### src/rtl/rec2pol_pkg.sv
// Shared constants for the iterative sequencer: FSM state encoding and default sizing.
package rec2pol_pkg;

  // Default iterations per operation and matching iteration-index width.
  localparam int unsigned DefaultNIter = 16;
  localparam int unsigned DefaultIterW = 6;

  // Sequencer state encoding.
  localparam logic [1:0] StIdle = 2'd0;
  localparam logic [1:0] StRun  = 2'd1;
  localparam logic [1:0] StDone = 2'd2;

endpackage

### src/rtl/iter_counter.sv
// Iteration counter: synchronous clear, increment, terminal-count flag at N_ITER-1.
// The count never leaves the range 0..N_ITER-1.
module iter_counter
  import rec2pol_pkg::*;
#(
  parameter int unsigned N_ITER = DefaultNIter,
  parameter int unsigned ITER_W = DefaultIterW
) (
  input  logic              clock,
  input  logic              reset,
  input  logic              clear,
  input  logic              incr,
  output logic [ITER_W-1:0] count,
  output logic              tc
);

  localparam logic [ITER_W-1:0] LastIdx = ITER_W'(N_ITER - 1);

  logic [ITER_W-1:0] count_q;
  logic [ITER_W-1:0] count_d;

  // Next count: clear wins; incrementing from the terminal value returns to 0 instead of wrapping
  // through unused codes.
  always_comb begin
    count_d = count_q;
    if (clear) begin
      count_d = '0;
    end else if (incr) begin
      if (count_q == LastIdx) begin
        count_d = '0;
      end else begin
        count_d = count_q + 1'b1;
      end
    end
  end

  // Count register with asynchronous reset.
  always_ff @(posedge clock or posedge reset) begin
    if (reset) begin
      count_q <= '0;
    end else begin
      count_q <= count_d;
    end
  end

  assign count = count_q;
  assign tc    = (count_q == LastIdx);

endmodule

### src/rtl/iter_seq_control.sv
// Iterative-operation sequencer: IDLE -> RUN (N_ITER cycles) -> DONE (1 cycle), with a
// one-deep start queue, overrun reporting and abort.
module iter_seq_control
  import rec2pol_pkg::*;
#(
  parameter int unsigned N_ITER = DefaultNIter,
  parameter int unsigned ITER_W = DefaultIterW
) (
  input  logic              clock,
  input  logic              reset,
  input  logic              start,
  input  logic              abort,
  output logic              load,
  output logic              enable,
  output logic [ITER_W-1:0] iter,
  output logic              last,
  output logic              done,
  output logic              busy,
  output logic              pending,
  output logic              overrun
);

  logic [1:0] state_q;
  logic [1:0] state_d;
  logic       pending_q;
  logic       pending_d;
  logic       overrun_q;
  logic       overrun_d;

  logic       cnt_clear;
  logic       cnt_incr;
  logic       cnt_tc;
  logic       load_raw;
  logic       done_raw;

  iter_counter #(
    .N_ITER (N_ITER),
    .ITER_W (ITER_W)
  ) u_iter_counter (
    .clock (clock),
    .reset (reset),
    .clear (cnt_clear),
    .incr  (cnt_incr),
    .count (iter),
    .tc    (cnt_tc)
  );

  // Next-state, queue and strobe decode. Abort takes priority over start everywhere.
  always_comb begin
    state_d   = state_q;
    pending_d = pending_q;
    overrun_d = 1'b0;
    load_raw  = 1'b0;
    done_raw  = 1'b0;
    cnt_clear = 1'b0;
    cnt_incr  = 1'b0;
    unique case (state_q)
      StIdle: begin
        if (start && !abort) begin
          load_raw  = 1'b1;
          state_d   = StRun;
          cnt_clear = 1'b1;
        end
      end
      StRun: begin
        if (abort) begin
          state_d   = StIdle;
          pending_d = 1'b0;
          cnt_clear = 1'b1;
        end else begin
          if (cnt_tc) begin
            state_d   = StDone;
            cnt_clear = 1'b1;
          end else begin
            cnt_incr = 1'b1;
          end
          // One start may be queued; a second one while queued is dropped and reported.
          if (start) begin
            if (pending_q) begin
              overrun_d = 1'b1;
            end else begin
              pending_d = 1'b1;
            end
          end
        end
      end
      StDone: begin
        cnt_clear = 1'b1;
        if (abort) begin
          state_d   = StIdle;
          pending_d = 1'b0;
        end else begin
          done_raw = 1'b1;
          if (pending_q || start) begin
            // Back-to-back launch; a fresh start alongside a queued one stays queued.
            load_raw  = 1'b1;
            state_d   = StRun;
            pending_d = pending_q && start;
          end else begin
            state_d = StIdle;
          end
        end
      end
      default: begin
        state_d   = StIdle;
        pending_d = 1'b0;
        cnt_clear = 1'b1;
      end
    endcase
  end

  // State, queue flag and overrun strobe registers with asynchronous reset.
  always_ff @(posedge clock or posedge reset) begin
    if (reset) begin
      state_q   <= StIdle;
      pending_q <= 1'b0;
      overrun_q <= 1'b0;
    end else begin
      state_q   <= state_d;
      pending_q <= pending_d;
      overrun_q <= overrun_d;
    end
  end

  // Output decode. Reset forces IDLE, but load would still follow start in IDLE, so it is
  // gated directly to stay low while reset is held.
  always_comb begin
    enable  = (state_q == StRun);
    last    = (state_q == StRun) && cnt_tc;
    busy    = (state_q != StIdle);
    load    = load_raw && !reset;
    done    = done_raw;
    pending = pending_q;
    overrun = overrun_q;
  end

endmodule

### config.mk
export PLATFORM = ihp-sg13g2
export DESIGN_NAME = iter_seq_control
export DESIGN_NICKNAME = d
export VERILOG_FILES = /design/src/rtl/rec2pol_pkg.sv /design/src/rtl/iter_counter.sv /design/src/rtl/iter_seq_control.sv
export SDC_FILE = /design/constraint.sdc
export NUM_CORES = 1
export LEC_CHECK = 0
export BUFFER_PORTS_ARGS = -buffer_cell sg13g2_buf_2
export CAP_MARGIN = 20
export CORE_AREA = 24 24 87 90
export CTS_BUF_LIST = sg13g2_buf_2
export DETAILED_ROUTE_END_ITERATION = 7
export DIE_AREA = 0 0 111 114
export PLACE_DENSITY = 0.41
export SETUP_SLACK_MARGIN = 0.05
export SYNTH_ARGS = -nofsm -noshare
export SYNTH_HDL_FRONTEND = slang
export SYNTH_SLANG_ARGS = --single-unit
### constraint.sdc
create_clock -name clock -period 0.99 [get_ports clock]
set_input_delay 0.0495 -clock clock [delete_from_list [all_inputs] [get_ports clock]]
set_output_delay 0.0495 -clock clock [all_outputs]
set_load 0.01 [all_outputs]
# Yosys cells after proc, flatten, opt, wreduce, memory -nomap -nowiden
# Index checks and enable logic that the tools add are counted.
# op_classes
n_reduce_logical,12
n_addsub,1
n_eq_ne,7
bitwise_logic,1
n_mux,30
# ops
op,count
$mux 1,20
$mux 6,3
$add 6x1->6 const B,1
$eq 6x4->1 const B,1
$mux 2,3
$ne 3x3->1 const B,2
$pmux 2 s3,1
$logic_and 1x1->1,4
$pmux 1 s2,2
$reduce_bool 2->1,2
$ne 3x2->1 const B,1
$pmux 1 s3,1
$reduce_and 3->1,1
$eq 2x1->1 const B,1
$eq 2x2->1 const B,1
$logic_not 1->1,2
$logic_not 2->1,1
$ne 2x2->1 const B,1
$reduce_and 2->1,1
$logic_or 1x1->1,1
$not 1->1,1
# word_totals
regBits,10
inputBits,4
word_cells,55
output_inout_bits,13

# Logic depth before layout (Yosys ltp)
# Gate-level depths: netlist of the first run.
# logic_depth
ltp_word,6
ltp_mapped,4
depth_no_buf,4

# By module
# Synthesis of the first run repeated with hierarchy kept, for this count alone.
# hier_totals
cells_unflattened,54
hier_area_um2,921.7
# by_module_without_submodules
module,n_inst,seq_area_each_um2,area_per_inst_um2,cells_each
iter_counter,1,293.9,517.1,29
iter_seq_control,1,196.0,404.6,25

# Worst setup path before layout of the first run
# Ideal clock, no wire load.
# synth_timing
kind,register to register
startpoint,reg u_iter_counter.count_q[1] (netlist: u_iter_counter.count[1])
endpoint,reg state_q[0]
path_stages_with_launch,5
arrival_ps,695
setup_time_ps,118
path_buffers,0
period_less_slack_ps,813
required_time_ps,872
setup_slack_ps,177
cell_sequence,dfrbpq_1 and4_1 nand3_1 a21oi_1 nor2_1
# synth_between
elab_chain_cells,3
# synth_rtl
item,line_no,source
start: declaration,iter_counter.sv:19,logic [ITER_W-1:0] count_q;
start signal: assignment,iter_counter.sv:42,count_q <= count_d;
$eq 6x4->1,iter_counter.sv:47,assign tc = (count_q == LastIdx);
$ne 3x2->1 (no source line),n/a,
$reduce_and 2->1 (no source line),n/a,
end signal: assignment,iter_seq_control.sv:115,state_q <= StIdle;
end signal: assignment,iter_seq_control.sv:119,state_q <= state_d;
end: declaration,iter_seq_control.sv:23,logic [1:0] state_q;
# Every way passes these cells.
# A chain may end at the register's enable or synchronous reset.

# Final worst setup path of the first run
# layout_timing
startpoint,reg u_iter_counter.count_q[2] (netlist: u_iter_counter.count[2])
endpoint,reg state_q[0]
# Same word-level chain as after synthesis.

==> results of run 1 <==
## synthesized netlist by cell type (all sizes together)
master  instances  area (um^2)
a21oi           5         45.4
and3            1         12.7
a22oi           1         10.8
nor2b           2         18.1
nand4           2         21.8
nand2           3         21.8
nor3            3         27.2
dfrbpq         10          490
or2             1         10.9
inv             7         38.1
o21ai           8         72.6
nor4            1         10.9
and4            1         14.5
nand3           3         27.2
nor2            5         39.9
a21o            1         12.7
xnor2           1         14.5
nand2b          2         23.6
## per-stage QoR
stage	hold WS, ps	utilization, %	setup WS, ps	cell area, um^2
2_1_floorplan	105	-	177	913
3_3_place_gp	227	29.6	85.8	1120
3_5_place_dp	225	29.6	114	1120
4_1_cts	45.0	30.8	54.5	1170
5_1_grt	32.9	31.7	14.5	1210
6_report	54.6	31.7	75.4	1210
## sequential cells by signal, indices dropped and copies added, names as in the netlist
name / count
u_iter_counter.count: 6
state_q: 2
overrun: 1
pending: 1
## layout by cell type, fill, tap and decap left out, drive strengths merged
master   n
dfrbpq  10
nand3    3
nor2     5
nor2b    2
a21oi    5
o21ai    8
and4     1
nor4     1
nand4    2
a21o     1
nor3     3
xnor2    1
nand2    3
or2      1
and3     1
nand2b   2
buf     34
inv      7
a22oi    1
## what timing repair did
item,CTS,global route
setup buffers,2,4
resized for setup,3,2
setup endpoints to repair,1,3
pin swaps,3,1
## kinds of logic (layout without fill, tap and decap cells)
| logic type | after synthesis | after routing | share of synthesized area [%] |
|---|---|---|---|
| xor+xnor | 1 | 1 | 1.59 |
| flops | 10 | 10 | 53.7 |
| simple gates | 24 | 24 | 25.1 |
| compound gates | 15 | 15 | 15.5 |
| buf+inv | 7 | 41 | 4.18 |
## routing by layer
layer | vias to the layer above | global-route usage (%) | share of wire, %
Metal2 | 234 | 7.37 | 63
Metal3 | 0 | 3.35 | 37
Metal5 | - | 0 | 0
Metal4 | 0 | 0 | 0
Metal1 | 274 | - | -
## area by class of cell
| cell class | instances | area (um^2) | area share, % |
|---|---|---|---|
| multi-input cells | 40 | 390 | 32.3 |
| clock buffers | 3 | 27.2 | 2.26 |
| flip-flops and latches | 10 | 494 | 40.9 |
| repair buffers | 31 | 258 | 21.4 |
| inverters | 7 | 38.1 | 3.16 |
## path summary, 6_finish.rpt
kind,endpoint,slack (ps),depth (start not counted)
setup / recovery,state_q[0],80,6
hold / removal,overrun,50,2
setup reg to reg,state_q[0],80,6
hold reg to reg,u_iter_counter.count[4],320,2
max in group asynchronous,state_q[1],610,3
min in group asynchronous,overrun,200,2
## worst max-delay path, delay by kind of cell (launching register included)
kind | cells | cell delay [ps]
AO/OA/AOI/OAI | 1 | 70
buffers and inverters | 2 | 180
flip-flops | 1 | 210
AND/OR/NAND/NOR | 3 | 350
## power by group
part | switching (uW) | internal [uW]
combinational | 61.3 | 41.2
clock | 88.1 | 60.5
sequential | 11.5 | 571
==> results_dict.tcl, run 1 <==
set metrics [dict create \
    netlist_area_um2 913 \
    cts_tree "built" \
    drt_wl_total_mm 2.18 \
    viasPerCell 5.58 \
    boundaryPins 17 \
    die_y_um 114 \
    fillers 273 \
    grt_antenna_before_repair 0 \
    hold_viol 0 \
    dr.pass1.iters 4 \
    worst_ep_arrival_time_ps 970 \
    via_count 508 \
    cts_root_buffer "buf_2" \
    dp.cells 82 \
    rsz0062_at_grt "yes" \
    start_util_pct 24.0 \
    synth_cell_types 20 \
    critPathRequiredTime_ps 1050 \
    worst_slew_pin_slew_ps 139 \
    p_leak_uw 0.163 \
    synth_warnings 1 \
    critPathMaxStageDelay_ps 210 \
    final_cells 91 \
    critPathMaxFanout 4 \
    min_period_ps 915 \
    grt_max_degree 8 \
    cts_buffer_depth 2 \
    powerDensity_nw_per_um2 691 \
    wire_per_inst_um 24.0 \
    min_path_type "input port to flop" \
    wl_metal2_mm 1.38 \
    ctsHoldBuffers 0 \
    cts_made_buffers 3 \
    numPortBuffers 16 \
    maxSlewViolCount 0 \
    grt_overflow_total 0 \
    r2r-start "u_iter_counter.count[2]" \
    setup_tns_ps 0 \
    fp-row-count 16 \
    max_freq_ghz 1.09 \
    antenna_cells 0 \
    cap_violations 0 \
    end_kind "flop" \
    fp.dieW_um 111 \
    drc_errors 0 \
    postSynthAreaPerCell_um2 16.0 \
    timing.final.crit_share_pct 92.4 \
    cts.clk_slew.worst_paths_ps 60 \
    dpl.hpwl_mm 1.70 \
    syn_to_final_growth_pct 32.2 \
    route.metal4.wl_um 0 \
    grt_usage_pct 2.54 \
    slowest_stage "dfrbpq_2" \
    peakVddDrop_mv 3.35 \
    finalSetupViolCount 0 \
    relSlewSlack_pct 94.4 \
    synth_seq_cells 10 \
    h-tree-depth 1 \
    startpoint_type "flop" \
    synth_cells 57 \
    cts_sinks 10 \
    ys_seq_area_share_pct 53.7 \
    gp_congestion 0.474 \
    clk_latency_ps 160 \
    grt_pass1_vias 492 \
    path_common_cell "buf_1" \
    dr_wl_metal3_um 807 \
    fin_skew_ps 3.19 \
    worstSetupPathType "flop to flop" \
    p_total_uw 834 \
    status "complete, no violations" \
    crit_start "u_iter_counter.count[2]" \
    drv_fanout 0 \
    drt-initial-drc-count 44 \
    nets 97 \
    syn_nets 61 \
    ant_nets 0 \
    drive_gt1_share_pct 30.8 \
    cp_cell_sequence "and4_2 -> nand3_1 -> buf_1 -> buf_1 -> a21oi_1 -> nor2_1" \
    grt_pass1_wl_mm 3.36 \
    hold_start "start" \
    placeableCoreArea_um2 3800 \
    die_area_um2 12700 \
    taps 0 \
]
Note: power is estimated with default switching activity, not from simulation.
==> run 2: changes to the inputs <==
--- a/config.mk
+++ b/config.mk
@@ -5,13 +5,14 @@
 export SDC_FILE = /design/constraint.sdc
 export NUM_CORES = 1
 export LEC_CHECK = 0
+export ABC_AREA = 1
 export BUFFER_PORTS_ARGS = -buffer_cell sg13g2_buf_2
 export CAP_MARGIN = 20
 export CORE_AREA = 24 24 87 90
 export CTS_BUF_LIST = sg13g2_buf_2
 export DETAILED_ROUTE_END_ITERATION = 7
 export DIE_AREA = 0 0 111 114
-export PLACE_DENSITY = 0.41
+export PLACE_DENSITY = 0.45
 export SETUP_SLACK_MARGIN = 0.05
 export SYNTH_ARGS = -nofsm -noshare
 export SYNTH_HDL_FRONTEND = slang
==> results_dict.tcl, run 2 <==
set metrics [dict create \
    clk_latency_ps 160 \
    drc_errors 0 \
    powerDensity_nw_per_um2 921 \
    dr.pass1.iters 4 \
    layout_common_cells "buf_2, nand2_1, nor2_2, inv_1" \
    taps 0 \
    grt_usage_pct 2.40 \
    synthTopCellsByCount "dfrbpq_1, nand2_1, inv_1, nor2_1, nor2_2" \
    ant_nets 0 \
    synth_xor_area_share_pct 1.37 \
    min_period_ps 875 \
    via_count 505 \
    fin_skew_ps 7.15 \
    worstSetupPathType "flop to primary output" \
    cts_made_buffers 3 \
    critPathMaxFanout 4 \
    setup_tns_ps 0 \
    ys_seq_area_share_pct 46.4 \
    dr_wl_metal3_um 820 \
    peakVddDrop_mv 3.66 \
    synth_cell_types 19 \
    synth_warnings 1 \
    nets 103 \
    synth_comb_area_leader "simple AND/OR/NAND/NOR gates" \
    numPortBuffers 16 \
    relSlewSlack_pct 90.9 \
    die_area_um2 12700 \
    worst_ep_arrival_time_ps 830 \
    wl_metal2_mm 1.29 \
    hold_viol 0 \
    finalSetupViolCount 0 \
    critPathRequiredTime_ps 940 \
    synth_compound_area_share_pct 4.98 \
    grt_pass1_vias 490 \
    synthTopCellsByArea "dfrbpq_1, nand2_1, nor2_2, nand2_2, nor2_1" \
    drv_fanout 0 \
    start_util_pct 27.8 \
    synth_seq_cells 10 \
    gp_congestion 0.480 \
    max_freq_ghz 1.14 \
    fp-row-count 16 \
    cts_buffer_depth 2 \
    synth_cells 72 \
    fillers 264 \
    timing.final.crit_share_pct 88.4 \
    final_common_cell "buf_2" \
    wire_per_inst_um 22.0 \
    grt_antenna_before_repair 0 \
    grt_pass1_wl_mm 3.20 \
    drive_gt1_share_pct 48.5 \
    placeableCoreArea_um2 3800 \
    cts_sinks 10 \
    cts.clk_slew.worst_paths_ps 70 \
    h-tree-depth 1 \
    dp.cells 90 \
    postSynthAreaPerCell_um2 14.7 \
    antenna_cells 0 \
    boundaryPins 17 \
    ys.flop_type "dfrbpq_1" \
    ctsHoldBuffers 0 \
    viasPerCell 5.21 \
    dpl.hpwl_mm 1.73 \
    largest_reg_flops 6 \
    startpoint_type "flop" \
    synthSimpleGateAreaFrac_pct 39.5 \
    cts_tree "built" \
    status "complete, no violations" \
    fp.dieW_um 111 \
    p_leak_uw 0.161 \
    yosys.area.top_type "dfrbpq_1" \
    min_path_type "input port to flop" \
    drt-initial-drc-count 29 \
    synthMuxAreaShare_pct 0 \
    worst_slew_pin_slew_ps 228 \
    netlist_area_um2 1060 \
    final_cells 97 \
    drt_wl_total_mm 2.14 \
    rsz0062_at_grt "yes" \
    cap_violations 0 \
    synth_top_cell_area_share_pct 46.4 \
    cts_root_buffer "buf_2" \
    grt_max_degree 9 \
    syn_nets 76 \
    die_y_um 114 \
    route.metal4.wl_um 25 \
    syn_to_final_growth_pct 21.8 \
    end_kind "primary output" \
    maxSlewViolCount 0 \
    grt_overflow_total 0 \
]
## run 2: final timing paths
| kind | endpoint | from | cells past startpoint | slack (ps) |
|---|---|---|---|---|
| setup / recovery | last | u_iter_counter.count[0] | 5 | 110 |
| hold / removal | overrun | start | 3 | 80 |
| setup reg to reg | u_iter_counter.count[1] | u_iter_counter.count[0] | 6 | 120 |
| hold reg to reg | overrun | pending | 2 | 340 |
| max in group asynchronous | overrun | reset | 3 | 550 |
| min in group asynchronous | u_iter_counter.count[3] | reset | 2 | 280 |
## run 2: critical path: stages (launching register included)
cell and delay [ps]:
dfrbpq_2 210, nand2_2 80, nor3_2 140, nand2_2 90, nor2_2 50, buf_2 90
## run 2: cell type report
class                   count  area [um^2]  area share [%]
multi-input cells          50          488            37.9
flip-flops and latches     10          501            38.9
inverters                  12         81.6            6.35
clock buffers               3         27.2            2.12
repair buffers             22          189            14.7
## run 2: cells by family after synthesis
| kind of cell | after synthesis |
|---|---|
| AOI/OAI and AO/OA | 5 |
| xor gates and xnor gates | 1 |
| and+or+nand+nor | 44 |
| buffers and inverters | 12 |
| DFF | 10 |
## run 2: repair_timing
item | 4_1_cts | 5_1_grt
pin swaps | 1 | 4
setup buffers | 1 | 3
gates cloned | 0 | 0
resized for setup | 1 | 6
endpoints found under the setup margin | 1 | 9
## run 2: routing by layer
metal / track usage [%] / vias to the layer above / share of wire, %
Metal1: - / 282 / -
Metal2: 6.71 / 215 / 60
Metal3: 3.35 / 8 / 38
Metal4: 0 / 0 / 1.2
Metal5: 0 / - / 0
## run 2: metrics by stage
step / cell area (um^2) / util (%) / hold slack [ps] / setup WS, ps / power [uW]
after floorplan: 1060 / - / 137 / 182 / 898
after global placement: 1220 / 32.0 / 255 / 75.5 / 1030
after detailed placement: 1220 / 32.0 / 244 / 102 / 1030
after CTS: 1250 / 32.9 / 67.9 / 62.0 / 1180
after global routing: 1290 / 33.8 / 69.0 / 31.6 / 1250
final: 1290 / 33.8 / 77.4 / 115 / 1180
## run 2: where the power goes
group / internal [uW] / switching (uW) / total [uW]
Clock: 60.6 / 90.0 / 151
Combinational: 135 / 194 / 329
Sequential: 667 / 37.2 / 704
==> run 3: changes to the inputs <==
--- a/config.mk
+++ b/config.mk
@@ -7,11 +7,10 @@
 export LEC_CHECK = 0
 export ABC_AREA = 1
 export BUFFER_PORTS_ARGS = -buffer_cell sg13g2_buf_2
-export CAP_MARGIN = 20
-export CORE_AREA = 24 24 87 90
+export CORE_AREA = 35 35 98 101
 export CTS_BUF_LIST = sg13g2_buf_2
 export DETAILED_ROUTE_END_ITERATION = 7
-export DIE_AREA = 0 0 111 114
+export DIE_AREA = 0 0 133 136
 export PLACE_DENSITY = 0.45
 export SETUP_SLACK_MARGIN = 0.05
 export SYNTH_ARGS = -nofsm -noshare
==> results_dict.tcl, run 3 (synthesis gave the netlist of run 2 again) <==
set metrics [dict create \
    status "complete, no violations" \
    grt_max_degree 9 \
    hold_viol 0 \
    h-tree-depth 1 \
    grt_pass1_vias 523 \
    critPathRequiredTime_ps 1040 \
    die_y_um 136 \
    fin_skew_ps 1.51 \
    fp-row-count 16 \
    antenna_cells 0 \
    viasPerCell 4.87 \
    die_area_um2 18100 \
    ctsHoldBuffers 0 \
    min_period_ps 879 \
    route.metal4.wl_um 34 \
    p_leak_uw 0.156 \
    critPathMaxFanout 4 \
    peakVddDrop_mv 3.73 \
    cts_root_buffer "buf_2" \
    wire_per_inst_um 22.4 \
    taps 0 \
    drc_errors 0 \
    startpoint_type "flop" \
    fin_util_pct 35.7 \
    cts_tree "built" \
    drt-initial-drc-count 18 \
    cts.clk_slew.worst_paths_ps 60 \
    largest_reg_flops 6 \
    relSlewSlack_pct 91.1 \
    grt_overflow_total 0 \
    finalSetupViolCount 0 \
    gp_congestion 0.473 \
    dpl.hpwl_mm 1.94 \
    worst_slew_pin_slew_ps 223 \
    worstSetupPathType "flop to flop" \
    layout_common_cells "buf_2, buf_1, nand2_1, inv_1, nor2_1" \
    rsz0062_at_grt "yes" \
    dr_wl_metal3_um 926 \
    via_count 521 \
    ant_nets 0 \
    syn_to_final_growth_pct 28.5 \
    end_kind "flop" \
    boundaryPins 17 \
    max_freq_ghz 1.14 \
    placeableCoreArea_um2 3800 \
    grt_usage_pct 1.80 \
    fp.dieW_um 133 \
    cts_sinks 10 \
    drv_fanout 0 \
    clk_latency_ps 160 \
    timing.final.crit_share_pct 88.8 \
    final_common_cell "buf_2" \
    wl_metal2_mm 1.44 \
    grt_antenna_before_repair 0 \
    min_path_type "input port to flop" \
    cts_made_buffers 3 \
    cts_buffer_depth 2 \
    maxSlewViolCount 0 \
    worst_ep_arrival_time_ps 930 \
    drt_wl_total_mm 2.40 \
    setup_tns_ps 0 \
    start_util_pct 27.8 \
    powerDensity_nw_per_um2 897 \
    numPortBuffers 16 \
    cap_violations 0 \
    nets 113 \
    drive_gt1_share_pct 43.9 \
    grt_pass1_wl_mm 3.48 \
    dr.pass1.iters 4 \
]
run 3: stage by stage:
step / hold slack (ps) / cells / power [uW] / setup slack, ps / instance area, um^2
2_1_floorplan: 137 / 72 / 898 / 182 / 1060
3_3_place_gp: 256 / 90 / 1040 / 67.3 / 1220
3_5_place_dp: 245 / 90 / 1040 / 90.1 / 1220
4_1_cts: 61.8 / 94 / 1200 / 55.5 / 1260
5_1_grt: 66.6 / 107 / 1300 / 23.3 / 1360
6_report: 69.0 / 107 / 1220 / 111 / 1360
run 3: path summary, 6_finish.rpt:
path                       cells after the start  slack [ps]               startpoint                      end
max in group asynchronous                      3         580                    reset  u_iter_counter.count[0]
setup / recovery                               6         110  u_iter_counter.count[2]  u_iter_counter.count[2]
setup reg to reg                               6         110  u_iter_counter.count[2]  u_iter_counter.count[2]
hold reg to reg                                2         340  u_iter_counter.count[3]  u_iter_counter.count[3]
min in group asynchronous                      2         280                    reset               state_q[0]
hold / removal                                 3          70                    start                  overrun
run 3: per-layer routing:
layer	share of wire (%)	up-vias	global-route usage [%]
Metal4	1.4	0	0
Metal3	39	6	2.56
Metal1	-	303	-
Metal2	60	212	4.92
Metal5	0	-	0
run 3: what timing repair did:
action	4_1_cts	5_1_grt
gates cloned	0	0
setup buffers	1	13
pin swaps	3	4
resized for setup	3	3
setup endpoints to repair	1	7
run 3: critical path, stage by stage, from the launching register on:
cell and delay, ps:
dfrbpq_2 200, inv_1 50, nor3_2 160, buf_1 120
a21oi_2 70, nor2_2 110, nor2_1 60
run 3: power breakdown:
part / switching, uW / internal [uW] / total [uW]
Clock: 87.1 / 60.5 / 148
Sequential: 37.1 / 667 / 704
Combinational: 209 / 156 / 366
run 3: cell type report:
| type | instances | area, um^2 |
|---|---|---|
| multi-input combinational | 50 | 484 |
| timing repair buffer | 32 | 265 |
| inverter | 12 | 81.6 |
| clock buffer | 3 | 27.2 |
| sequential | 10 | 499 |
| fill | 266 | 2450 |
